### config.mk
export PLATFORM = ihp-sg13g2
export DESIGN_NAME = axi4_wr_arbiter
export DESIGN_NICKNAME = d
export VERILOG_FILES = /design/src/rtl/axi4_wr_arbiter.sv
export SDC_FILE = /design/constraint.sdc
export NUM_CORES = 1
export LEC_CHECK = 0
export ABC_AREA = 1
export BUFFER_PORTS_ARGS = -buffer_cell sg13g2_buf_4
export CAP_MARGIN = 5
export CORE_AREA = 24 24 200 203
export CTS_CLUSTER_DIAMETER = 30
export DETAILED_ROUTE_END_ITERATION = 10
export DIE_AREA = 0 0 224 227
export PLACE_DENSITY = 0.83
export SKIP_CTS_REPAIR_TIMING = 1
export SLEW_MARGIN = 10
export SYNTH_ARGS = -nofsm -noshare
export SYNTH_HDL_FRONTEND = slang
export SYNTH_SLANG_ARGS = --single-unit
### constraint.sdc
create_clock -name clk -period 2.9 [get_ports clk]
set_input_delay 0.145 -clock clk [delete_from_list [all_inputs] [get_ports clk]]
set_output_delay 0.145 -clock clk [all_outputs]
set_load 0.01 [all_outputs]
### src/rtl/axi4_wr_arbiter.sv
`default_nettype none
// ---------------------------------------------------------------------------
// axi4_wr_arbiter : round-robin AW/W arbiter over one AXI4 write slave, B routed by grant FIFO
// Revision 1.0 : initial release
// ---------------------------------------------------------------------------
module axi4_wr_arbiter #(
    parameter int NUM_MST = 4,
    parameter int ID_W    = 4,
    parameter int ADDR_W  = 32,
    parameter int DATA_W  = 64,
    parameter int OUTSTD  = 4
) (
    input  logic                        clk,
    input  logic                        rst_n,
    input  logic [NUM_MST-1:0]          m_awvalid_i,
    output logic [NUM_MST-1:0]          m_awready_o,
    input  logic [NUM_MST*ID_W-1:0]     m_awid_i,
    input  logic [NUM_MST*ADDR_W-1:0]   m_awaddr_i,
    input  logic [NUM_MST*8-1:0]        m_awlen_i,
    input  logic [NUM_MST*3-1:0]        m_awsize_i,
    input  logic [NUM_MST*2-1:0]        m_awburst_i,
    input  logic [NUM_MST-1:0]          m_wvalid_i,
    output logic [NUM_MST-1:0]          m_wready_o,
    input  logic [NUM_MST*DATA_W-1:0]   m_wdata_i,
    input  logic [NUM_MST*DATA_W/8-1:0] m_wstrb_i,
    input  logic [NUM_MST-1:0]          m_wlast_i,
    output logic [NUM_MST-1:0]          m_bvalid_o,
    input  logic [NUM_MST-1:0]          m_bready_i,
    output logic [ID_W-1:0]             m_bid_o,
    output logic [1:0]                  m_bresp_o,
    output logic                        s_awvalid_o,
    input  logic                        s_awready_i,
    output logic [ID_W-1:0]             s_awid_o,
    output logic [ADDR_W-1:0]           s_awaddr_o,
    output logic [7:0]                  s_awlen_o,
    output logic [2:0]                  s_awsize_o,
    output logic [1:0]                  s_awburst_o,
    output logic                        s_wvalid_o,
    input  logic                        s_wready_i,
    output logic [DATA_W-1:0]           s_wdata_o,
    output logic [DATA_W/8-1:0]         s_wstrb_o,
    output logic                        s_wlast_o,
    input  logic                        s_bvalid_i,
    output logic                        s_bready_o,
    input  logic [ID_W-1:0]             s_bid_i,
    input  logic [1:0]                  s_bresp_i,
    output logic                        err_o
);

    localparam int GW = $clog2(NUM_MST);
    localparam int PW = $clog2(OUTSTD);

    localparam logic [1:0] S_IDLE = 2'd0;
    localparam logic [1:0] S_ADDR = 2'd1;
    localparam logic [1:0] S_DATA = 2'd2;

    localparam logic [1:0]    BURST_WRAP = 2'b10;
    localparam logic [1:0]    BURST_RSVD = 2'b11;
    localparam logic [GW-1:0] LAST_MST   = GW'(NUM_MST - 1);
    localparam logic [PW:0]   CNT_FULL   = (PW+1)'(OUTSTD);

    logic [1:0]    state;
    logic [GW-1:0] grant;
    logic [GW-1:0] rr_ptr;
    logic [GW-1:0] next_grant;
    logic [GW-1:0] fifo_mem [OUTSTD];
    logic [PW-1:0] wr_ptr;
    logic [PW-1:0] rd_ptr;
    logic [PW:0]   count;
    logic [7:0]    beat_cnt;
    logic [7:0]    awlen_q;
    logic          err;

    logic          in_addr;
    logic          in_data;
    logic          fifo_empty;
    logic          fifo_full;
    logic [GW-1:0] head;
    logic          aw_hs;
    logic          w_hs;
    logic          b_hs;
    logic          aw_err;
    logic          w_err;
    logic          wrap_len_ok;

    // First requester at or after rr_ptr, wrapping around NUM_MST.
    always_comb begin
        logic [GW:0] sum;
        logic        found;
        next_grant = rr_ptr;
        found      = 1'b0;
        sum        = '0;
        for (int i = 0; i < NUM_MST; i++) begin
            sum = {1'b0, rr_ptr} + (GW+1)'(i);
            if (sum >= (GW+1)'(NUM_MST)) begin
                sum = sum - (GW+1)'(NUM_MST);
            end
            if (!found && m_awvalid_i[sum[GW-1:0]]) begin
                next_grant = sum[GW-1:0];
                found      = 1'b1;
            end
        end
    end

    assign in_addr    = (state == S_ADDR);
    assign in_data    = (state == S_DATA);
    assign fifo_empty = (count == '0);
    assign fifo_full  = (count == CNT_FULL);
    assign head       = fifo_mem[rd_ptr];

    assign s_awid_o    = m_awid_i[int'(grant)*ID_W +: ID_W];
    assign s_awaddr_o  = m_awaddr_i[int'(grant)*ADDR_W +: ADDR_W];
    assign s_awlen_o   = m_awlen_i[int'(grant)*8 +: 8];
    assign s_awsize_o  = m_awsize_i[int'(grant)*3 +: 3];
    assign s_awburst_o = m_awburst_i[int'(grant)*2 +: 2];
    assign s_awvalid_o = in_addr & m_awvalid_i[grant];
    assign m_awready_o = in_addr ? (NUM_MST'(s_awready_i) << grant) : '0;

    // W from the granted master is only visible once its AW has been accepted.
    assign s_wdata_o  = m_wdata_i[int'(grant)*DATA_W +: DATA_W];
    assign s_wstrb_o  = m_wstrb_i[int'(grant)*(DATA_W/8) +: (DATA_W/8)];
    assign s_wvalid_o = in_data & m_wvalid_i[grant];
    assign s_wlast_o  = in_data & (beat_cnt == awlen_q);
    assign m_wready_o = in_data ? (NUM_MST'(s_wready_i) << grant) : '0;

    assign m_bid_o    = s_bid_i;
    assign m_bresp_o  = s_bresp_i;
    assign s_bready_o = !fifo_empty & m_bready_i[head];
    assign m_bvalid_o = fifo_empty ? '0 : (NUM_MST'(s_bvalid_i) << head);

    assign aw_hs = s_awvalid_o & s_awready_i;
    assign w_hs  = s_wvalid_o & s_wready_i;
    assign b_hs  = s_bvalid_i & s_bready_o;

    assign wrap_len_ok = (s_awlen_o == 8'd1) || (s_awlen_o == 8'd3) ||
                         (s_awlen_o == 8'd7) || (s_awlen_o == 8'd15);
    assign aw_err = (s_awburst_o == BURST_RSVD) ||
                    ((s_awburst_o == BURST_WRAP) && !wrap_len_ok);
    assign w_err  = (m_wlast_i[grant] != s_wlast_o);
    assign err_o  = err;

    always_ff @(posedge clk or negedge rst_n) begin
        if (!rst_n) begin
            state    <= S_IDLE;
            grant    <= '0;
            rr_ptr   <= '0;
            beat_cnt <= '0;
            awlen_q  <= '0;
            err      <= 1'b0;
        end else begin
            err <= err | (aw_hs & aw_err) | (w_hs & w_err);
            case (state)
                S_IDLE: begin
                    if (|m_awvalid_i && !fifo_full) begin
                        grant <= next_grant;
                        state <= S_ADDR;
                    end
                end
                S_ADDR: begin
                    if (aw_hs) begin
                        awlen_q  <= s_awlen_o;
                        rr_ptr   <= (grant == LAST_MST) ? '0 : grant + GW'(1);
                        beat_cnt <= '0;
                        state    <= S_DATA;
                    end
                end
                S_DATA: begin
                    if (w_hs) begin
                        beat_cnt <= beat_cnt + 8'd1;
                        if (beat_cnt == awlen_q) begin
                            state <= S_IDLE;
                        end
                    end
                end
                default: state <= S_IDLE;
            endcase
        end
    end

    // Grant-order FIFO: push on AW acceptance, pop on B handshake.
    always_ff @(posedge clk) begin
        if (aw_hs) begin
            fifo_mem[wr_ptr] <= grant;
        end
    end

    always_ff @(posedge clk or negedge rst_n) begin
        if (!rst_n) begin
            wr_ptr <= '0;
            rd_ptr <= '0;
            count  <= '0;
        end else begin
            if (aw_hs) begin
                wr_ptr <= wr_ptr + PW'(1);
            end
            if (b_hs) begin
                rd_ptr <= rd_ptr + PW'(1);
            end
            case ({aw_hs, b_hs})
                2'b10:   count <= count + (PW+1)'(1);
                2'b01:   count <= count - (PW+1)'(1);
                default: count <= count;
            endcase
        end
    end

endmodule
`default_nettype wire

==> results of run 1 <==
per-layer routing:
metal,share of wire,vias to the layer above,track usage
Metal3,0.46,549,0.2742
Metal4,0.073,44,0.01400
Metal1,-,4886,-
Metal2,0.45,4869,0.3858
Metal5,0.011,-,0.005131
final timing paths:
| path | from | endpoint | slack [ns] | cells past startpoint |
|---|---|---|---|---|
| setup / recovery | grant[0]$_DFFE_PN0P_ | s_awaddr_o[10] | 0.86 | 10 |
| hold / removal | rst_n | rd_ptr[0]$_DFFE_PN0P_ | 0.16 | 1 |
| setup reg to reg | grant[1]$_DFFE_PN0P_ | err_o$_DFF_PN0_ | 1.08 | 12 |
| hold reg to reg | fifo_mem[2][1]$_DFFE_PP_ | fifo_mem[2][1]$_DFFE_PP_ | 0.30 | 2 |
| max in group asynchronous | rst_n | beat_cnt[7]$_DFFE_PN0P_ | 2.19 | 3 |
| min in group clk | s_awready_i | rr_ptr[0]$_DFFE_PN0P_ | 0.20 | 3 |
critical path, stage by stage, from the launching register on:
cell      delay [ns]
dfrbpq_1        0.20
buf_1           0.17
buf_1           0.17
buf_1           0.17
buf_1           0.14
buf_1           0.17
buf_1           0.18
buf_1           0.19
a21oi_1         0.10
a22oi_1         0.11
buf_4           0.13
state kept, by name, indices dropped and copies added (netlist names):
name	count
awlen_q	8
beat_cnt	8
fifo_mem	8
count	3
grant	2
rd_ptr	2
rr_ptr	2
state	2
wr_ptr	2
err_o	1
per-stage QoR:
| stage | hold slack [ns] | util | cells | instance area, um2 |
|---|---|---|---|---|
| 2_1_floorplan | 0.2420 | - | 1010 | 10410 |
| 4_1_cts | 0.1529 | 0.6570 | 1699 | 20070 |
| 6_report | 0.1591 | 0.6570 | 1699 | 20070 |
| 3_3_place_gp | 0.2718 | 0.6497 | 1688 | 19850 |
| 3_5_place_dp | 0.2835 | 0.6497 | 1688 | 19850 |
| 5_1_grt | 0.1461 | 0.6570 | 1699 | 20070 |
Yosys cell counts (all sizes together):
cell / number
nor2: 31
a21oi: 250
buf: 95
xnor2: 10
dfrbpq: 38
nand4: 4
nand2: 307
a22oi: 118
a21o: 3
mux2: 7
nand2b: 4
nor2b: 2
o21ai: 35
nor4: 6
tiehi: 1
nand3: 23
inv: 49
nand3b: 1
nor3: 10
xor2: 9
power breakdown:
group          internal [uW]  total (uW)  switching [uW]
logic                   2400        5450            3050
registers               1010        1150             133
clock network            230         371             141
total                   3650        6970            3320
final cells by class:
cell class / instances / share of cell area
clock inverters: 2 / 0.0005424
repair buffers: 773 / 0.5123
clock buffers: 9 / 0.01058
tie cells: 8 / 0.002893
flip-flops and latches: 38 / 0.09276
multi-input cells: 820 / 0.3652
inverters: 49 / 0.01564
logic make-up (layout without fill, tap and decap cells):
| logic type | after synthesis | count (layout) | share of synthesized area |
|---|---|---|---|
| multiplexers | 7 | 7 | 0.01227 |
| other | 1 | 8 | 0.0007009 |
| buffers and inverters | 144 | 833 | 0.1120 |
| XOR/XNOR | 19 | 19 | 0.02664 |
| flip-flops | 38 | 38 | 0.1798 |
| AND/OR/NAND/NOR | 388 | 388 | 0.2905 |
| AO/OA/AOI/OAI | 406 | 406 | 0.3781 |
==> flow_metrics.py, run 1 <==
metrics = {
    "run_status": {
        "run_status": "completed",
    },
    "global_route": {
        "grt_max_degree": 9,
        "overflow": 0,
        "antenna_found_initial": 0,
        "track_usage": 0.1665,
        "grt_pass1_wl_mm": 89.70,
        "grt_pass1_vias": 10267,
    },
    "cells_and_area": {
        "multi_input_area_um2": 7330,
        "area_delta_synth_final_pct": 93.75,
        "nFillCells": 1643,
        "final_common_cell": "buf_4",
        "num_antenna_cells": 0,
        "nets": 2210,
        "layout_common_cells": "643 x buf_4, 294 x nand2_1, 248 x a21oi_1",
        "seqCellArea_um2": 1862,
        "drive_gt1_frac": 0.4044,
    },
    "logic_synthesis": {
        "synthTopCellsByArea": "a21oi_1 22%, nand2_1 21%, dfrbpq_1 18%",
        "synth_cells": 1003,
        "seq_area_frac_synth": 0.1798,
        "ys_ff_latch": 38,
        "synthDistinctLibCells": 29,
        "syn_area_per_cell_um2": 10.33,
        "netlist_area_um2": 10360,
        "synth_top_area_frac": 0.2173,
        "ys_warn_count": 1,
        "yosysTopAreaCell": "a21oi_1",
    },
    "cts": {
        "clock_path_buffers": 2,
        "cts_tree": "built",
        "clock-sinks": 38,
        "numCtsBuffers": 9,
        "clk_latency_ns": 0.17,
        "cts_root_buf": "buf_8",
        "clk_pin_slew_ns": 0.03,
        "h-tree-depth": 3,
    },
    "floorplanning": {
        "initial_core_util": 0.3391,
        "die_width_um": 224,
        "die_y_um": 227,
        "io_pins": 655,
        "die_area_um2": 50850,
        "core_area_um2": 30550,
        "nWellTaps": 0,
        "num_rows": 46,
    },
    "timing": {
        "tns_ns": 0,
        "relSlewSlack": 0.8986,
        "period_minus_slack_ns": 2.040,
        "hold_viol": 0,
        "max_freq_ghz": 0.4902,
        "slew_violations": 0,
        "drv_fanout": 0,
        "worstMarginPinSlew_ns": 0.2543,
        "timing.final.crit_share": 0.7034,
        "fin_skew_ns": 0.002894,
        "rsz0062_at_grt": "false",
        "setup_ws_ns": 0.8600,
        "setup_viol": 0,
    },
    "placement": {
        "dpl.hpwl_mm": 60.79,
        "dp_slack_ns": 1.077,
        "portBuffers": 642,
        "gp_congestion": 0.7495,
    },
    "pwr": {
        "fin_total_pwr_uw": 6970,
        "ir_worst_vdd_uv": 5398,
        "leakage_uw": 0.8459,
        "powerDensity_nw_per_um2": 347.3,
    },
    "routing": {
        "drt_iter0_markers": 927,
        "metal2_length_mm": 30.21,
        "wl_metal4_mm": 4.861,
        "avgRoutedWirePerCell_um": 39.14,
        "detailroute.wirelength.metal3_mm": 30.67,
        "drc_errors": 0,
        "drtPass1Iterations": 5,
        "wl_mm": 66.50,
        "final_antenna_net_count": 0,
        "vias": 10348,
        "via_per_inst": 6.091,
    },
    "flow_run": {
        "cap_violations": 0,
    },
    "setup_path": {
        "cp-start-kind": "register",
        "arrival_ns": 1.89,
        "crit_fanout": 8,
        "critPathRequiredTime_ns": 2.76,
        "crit_path_end_kind": "output port",
        "crit_type": "register to output port",
    },
    "min_path": {
        "holdCritPathClass": "primary input to async pin",
    },
}
Note: power is estimated with default switching activity, not from simulation.
==> inputs of run 2 (changes only) <==
- CORE_AREA: 24 24 200 203 -> 24 24 201 204
- DIE_AREA: 0 0 224 227 -> 0 0 225 228
- PLACE_DENSITY: 0.83 -> 0.82
- clock period: 2.9 -> 2.1 ns (I/O delays scaled with it)
==> flow_metrics.py, run 2 (synthesized netlist as in run 1, its figures left out) <==
metrics = {
    "flow_run": {
        "cap_violations": 0,
    },
    "pwr": {
        "pwr-share-seq": 0.161,
        "comb_power_share": 0.787,
        "power_switching_uw": 4676,
        "leakage_uw": 0.8608,
        "internal_power_uw": 5067,
        "ir_worst_vdd_uv": 13840,
        "powerDensity_nw_per_um2": 484.6,
        "swShare": 0.4799,
        "clkPwrFrac": 0.052,
    },
    "timing": {
        "tns_ns": 0,
        "period_minus_slack_ns": 1.926,
        "max_freq_ghz": 0.5193,
        "setup_viol": 0,
        "rsz0062_at_grt": "false",
        "setup_ws_ns": 0.1743,
        "slew_violations": 0,
        "worstMarginPinSlew_ns": 0.2604,
        "drv_fanout": 0,
        "relSlewSlack": 0.8961,
        "fin_skew_ns": 0.002201,
        "hold_viol": 0,
        "timing.final.crit_share": 0.9170,
    },
    "cells_and_area": {
        "final_common_cell": "buf_4",
        "drive_gt1_frac": 0.4080,
        "multi_input_area_um2": 7330,
        "seqCellArea_um2": 1862,
        "final_util": 0.6546,
        "layout_common_cells": "642 x buf_4, 294 x nand2_1, 248 x a21oi_1",
        "area_delta_synth_final_pct": 94.10,
        "nets": 2212,
        "top_regs": "awlen_q (8), beat_cnt (8), fifo_mem (8)",
        "nFillCells": 1628,
        "num_antenna_cells": 0,
    },
    "setup_path": {
        "path_common_cell": "buf_1",
        "critPathRequiredTime_ns": 2.00,
        "cp_slowest_cell": "dfrbpq_1",
        "crit_fanout": 8,
        "cp_cell_sequence": "buf_1 > buf_1 > buf_1 > buf_1 > buf_1 > a21oi_1 > a22oi_1 > buf_4",
        "startpoint": "grant[1]$_DFFE_PN0P_",
        "cp-start-kind": "register",
        "crit_type": "register to output port",
        "crit-reg2reg-launch": "grant[1]$_DFFE_PN0P_",
        "max_stage_delay_ns": 0.28,
        "arrival_ns": 1.82,
        "crit_path_end_kind": "output port",
    },
    "global_route": {
        "antenna_found_initial": 0,
        "grt_max_degree": 9,
        "overflow": 0,
        "grt_pass1_wl_mm": 91.17,
        "track_usage": 0.1693,
        "grt_pass1_vias": 10283,
    },
    "cts": {
        "h-tree-depth": 3,
        "clock_path_buffers": 2,
        "cts_tree": "built",
        "clk_pin_slew_ns": 0.03,
        "clock-sinks": 38,
        "cts_root_buf": "buf_8",
        "numCtsBuffers": 9,
        "clk_latency_ns": 0.17,
    },
    "routing": {
        "avgRoutedWirePerCell_um": 39.95,
        "drtPass1Iterations": 5,
        "via_per_inst": 6.101,
        "final_antenna_net_count": 0,
        "wl_mm": 67.95,
        "drc_errors": 0,
        "drt_iter0_markers": 739,
        "vias": 10378,
    },
    "floorplanning": {
        "initial_core_util": 0.3373,
        "die_width_um": 225,
        "nWellTaps": 0,
        "core_area_um2": 30710,
        "num_rows": 46,
        "die_area_um2": 51300,
        "io_pins": 655,
        "die_y_um": 228,
    },
    "placement": {
        "dp_slack_ns": 0.4129,
        "gp_congestion": 0.7820,
        "dpl.hpwl_mm": 62.31,
        "portBuffers": 642,
    },
    "run_status": {
        "run_status": "completed",
    },
    "min_path": {
        "holdCritPathClass": "primary input to async pin",
    },
}
[run 2: cell count changes in the layout (fill, tap and decap cells not counted), sizes merged]
cell | previous run | this run
buf | 782 | 784
[run 2: cell type report]
class / count / share of cell area
Clock buffer: 9 / 0.01056
Clock inverter: 2 / 0.0005415
Inverter: 49 / 0.01561
Multi-Input combinational cell: 820 / 0.3646
Sequential cell: 38 / 0.09259
Tie cell: 8 / 0.002888
Timing Repair Buffer: 775 / 0.5132
[run 2: worst max-delay path: cells and delay by family (launching register included)]
family / cells / cell delay [ns]
AO/OA/AOI/OAI: 2 / 0.21
buffers and inverters: 6 / 1.17
flip-flops: 1 / 0.28
[run 2: power by group through the flow]
stage | registers, uW | logic, uW | clock network, uW
floorplan | 1510 | 3660 | 0
global placement | 1570 | 7430 | 0
detailed placement | 1580 | 7550 | 0
CTS | 1570 | 7580 | 509
global route | 1600 | 8240 | 537
finish | 1570 | 7670 | 502
[run 2: final timing paths]
check,endpoint,slack (ns),cells after the start
hold reg to reg,count[0]$_DFFE_PN0P_,0.29,1
hold / removal,grant[0]$_DFFE_PN0P_,0.12,1
min in group clk,rd_ptr[0]$_DFFE_PN0P_,0.16,3
max in group asynchronous,awlen_q[0]$_DFFE_PN0P_,1.42,3
setup / recovery,s_awaddr_o[28],0.17,8
setup reg to reg,err_o$_DFF_PN0_,0.42,10
[run 2: routing by layer]
metal,part of all wire,vias up,routed length (um),track usage
Metal2,0.45,4867,30700,0.3873
Metal1,-,4888,-,-
Metal3,0.46,593,31120,0.2742
Metal5,0.012,-,787,0.006859
Metal4,0.079,30,5338,0.02270
[run 2: stage by stage]
step | hold WS (ns) | total power, uW | cells | instance area [um2]
4_1_cts | 0.1127 | 9660 | 1701 | 20110
3_3_place_gp | 0.2100 | 8997 | 1690 | 19880
2_1_floorplan | 0.2020 | 5172 | 1010 | 10410
6_report | 0.1218 | 9743 | 1701 | 20110
3_5_place_dp | 0.2100 | 9133 | 1690 | 19880
5_1_grt | 0.1078 | 10370 | 1701 | 20110
==> inputs of run 3 (changes only) <==
- ABC_AREA: 1 -> not set
- CORE_AREA: 24 24 201 204 -> 24 24 200 203
- DIE_AREA: 0 0 225 228 -> 0 0 224 227
- PLACE_DENSITY: 0.82 -> 0.78
==> flow_metrics.py, run 3 <==
metrics = {
    "run_status": {
        "run_status": "completed",
    },
    "floorplanning": {
        "initial_core_util": 0.2898,
        "nWellTaps": 0,
        "die_area_um2": 50850,
        "core_area_um2": 30550,
        "die_y_um": 227,
        "die_width_um": 224,
        "num_rows": 46,
        "io_pins": 655,
    },
    "cells_and_area": {
        "top_regs": "awlen_q (8), beat_cnt (8), fifo_mem (8)",
        "num_antenna_cells": 0,
        "area_delta_synth_final_pct": 107.0,
        "layout.cells.non_filler": 1037,
        "final_common_cell": "buf_4",
        "nets": 1548,
        "layout_common_cells": "642 x buf_4, 127 x mux4_1, 50 x buf_1",
        "drive_gt1_frac": 0.6336,
    },
    "timing": {
        "setup_ws_ns": 0.3115,
        "worstMarginPinSlew_ns": 0.4200,
        "tns_ns": 0,
        "period_minus_slack_ns": 1.789,
        "setup_viol": 0,
        "slew_violations": 0,
        "rsz0062_at_grt": "false",
        "max_freq_ghz": 0.5591,
        "drv_fanout": 0,
        "timing.final.crit_share": 0.8517,
        "relSlewSlack": 0.8325,
        "hold_viol": 0,
        "fin_skew_ns": 0.003108,
    },
    "setup_path": {
        "crit_path_end_kind": "output port",
        "path_common_cell": "buf_2",
        "cpLargestDelayFamily": "buffers and inverters",
        "crit-reg2reg-launch": "grant[0]$_DFFE_PN0P_",
        "r2r_setup_slack_ns": 0.53,
        "crit_fanout": 8,
        "max_stage_delay_ns": 0.38,
        "cp-start-kind": "register",
        "crit_type": "register to output port",
        "critPathRequiredTime_ns": 2.00,
        "arrival_ns": 1.68,
        "startpoint": "grant[0]$_DFFE_PN0P_",
        "cp_cell_sequence": "buf_2 > buf_2 > buf_1 > mux4_1 > buf_4",
        "cp_slowest_cell": "buf_1",
        "cp.buffers_inverters": 4,
    },
    "routing": {
        "detailroute.wirelength.metal3_mm": 26.78,
        "vias": 6314,
        "top_layer": "Metal5",
        "wl_metal4_mm": 3.441,
        "final_antenna_net_count": 0,
        "avgRoutedWirePerCell_um": 59.53,
        "wl_mm": 61.73,
        "via_per_inst": 6.089,
        "drt_iter0_markers": 365,
        "drtPass1Iterations": 4,
        "drc_errors": 0,
        "metal2_length_mm": 30.07,
    },
    "flow_run": {
        "cap_violations": 0,
    },
    "cts": {
        "clk_latency_ns": 0.17,
        "h-tree-depth": 3,
        "clock-sinks": 38,
        "numCtsBuffers": 9,
        "clk_pin_slew_ns": 0.03,
        "clock_path_buffers": 2,
        "cts_tree": "built",
        "cts_root_buf": "buf_8",
    },
    "placement": {
        "dp_slack_ns": 0.4663,
        "gp_congestion": 0.8050,
        "dpl.hpwl_mm": 58.16,
        "numPlacedInstances": 1026,
        "portBuffers": 642,
    },
    "pwr": {
        "leakage_uw": 0.9733,
        "powerDensity_nw_per_um2": 470.9,
        "ir_worst_vdd_uv": 5573,
    },
    "logic_synthesis": {
        "synthDistinctLibCells": 30,
        "synth_compound_area_frac": 0.03688,
        "synthTopCellsByArea": "mux4_1 55%, dfrbpq_1 21%, mux2_1 3.3%",
        "synth_xor_area_frac": 0.02787,
        "post-synth-top-count-cell": "mux4_1",
        "seq_area_frac_synth": 0.2103,
        "synthMuxAreaShare": 0.5794,
        "synth_comb_area_leader": "multiplexers",
        "ys_warn_count": 1,
        "netlist_area_um2": 8852,
        "netlist_top_cells_count": "127 x mux4_1, 38 x dfrbpq_1, 24 x o21ai_1",
        "yosysTopAreaCell": "mux4_1",
        "ys_ff_latch": 38,
        "synth_top_area_frac": 0.5466,
        "synth_top_flop_cell": "dfrbpq_1",
        "yosys.area_share.simple": 0.08465,
        "syn_area_per_cell_um2": 23.48,
        "synth_cells": 377,
    },
    "min_path": {
        "holdCritPathClass": "primary input to async pin",
    },
    "global_route": {
        "antenna_found_initial": 0,
        "grt_max_degree": 9,
        "grt_pass1_wl_mm": 79.13,
        "overflow": 0,
        "track_usage": 0.1555,
        "grt_pass1_vias": 7118,
    },
}
run 3: cell types whose count changed in the layout (fill, tap and decap cells not counted), moves of 8 or more:
cell,before,now
o21ai_1,35,24
mux2_1,7,16
a22oi_1,118,3
inv_1,43,6
a21oi_1,248,7
mux4_1,0,127
nand2_2,13,0
nand2_1,294,21
nor2_2,9,1
nand3_1,23,6
buf_1,122,50
xor2_1,9,1
run 3: per-layer routing:
| metal | track usage | vias up |
|---|---|---|
| Metal2 | 0.3565 | 3017 |
| Metal4 | 0.02585 | 34 |
| Metal5 | 0.01317 | - |
| Metal1 | - | 3025 |
| Metal3 | 0.2410 | 238 |
run 3: worst paths after layout:
path / endpoint / cells past startpoint
max in group asynchronous: beat_cnt[1]$_DFFE_PN0P_ / 3
worst max register to register: err_o$_DFF_PN0_ / 7
worst max-delay path: s_wdata_o[27] / 5
min in group clk: grant[1]$_DFFE_PN0P_ / 4
worst min-delay path: rr_ptr[0]$_DFFE_PN0P_ / 1
worst min register to register: fifo_mem[3][1]$_DFFE_PP_ / 2
run 3: report_power, final:
| part | switching, uW | internal [uW] |
|---|---|---|
| registers | 173 | 1390 |
| clock network | 184 | 317 |
| logic | 2520 | 4050 |
| total | 2870 | 5750 |
run 3: metrics by stage:
step	hold slack, ns	instance area [um2]	power, uW	util
2_1_floorplan	0.2020	8903	5339	-
3_3_place_gp	0.2107	18100	8064	0.5926
3_5_place_dp	0.2107	18100	8118	0.5926
4_1_cts	0.1447	18330	8637	0.5999
5_1_grt	0.1423	18330	8951	0.5999
6_report	0.1483	18330	8629	0.5999
run 3: worst register-to-register path, stage by stage, from the launching register on:
cell	delay [ns]
dfrbpq_1	0.26
buf_2	0.23
buf_1	0.30
mux4_1	0.35
nand2b_1	0.06
nand4_1	0.11
a21oi_1	0.09
o21ai_1	0.05
run 3: area by class of cell:
class                      count  area (um2)
clock buffer                   9       212.3
fill                        1543       12220
timing repair buffer         695        9709
tie                            8       58.06
sequential                    38        1862
clock inverter                 2       10.89
multi-input combinational    281        6452
inverter                       4       21.77
run 3: cells by family (layout without fill, tap and decap cells):
logic type,Yosys count,count (layout)
buf+inv,57,710
compound gates,35,35
mux,143,143
xor+xnor,17,17
simple gates,86,86
flops,38,38
other cells,1,8
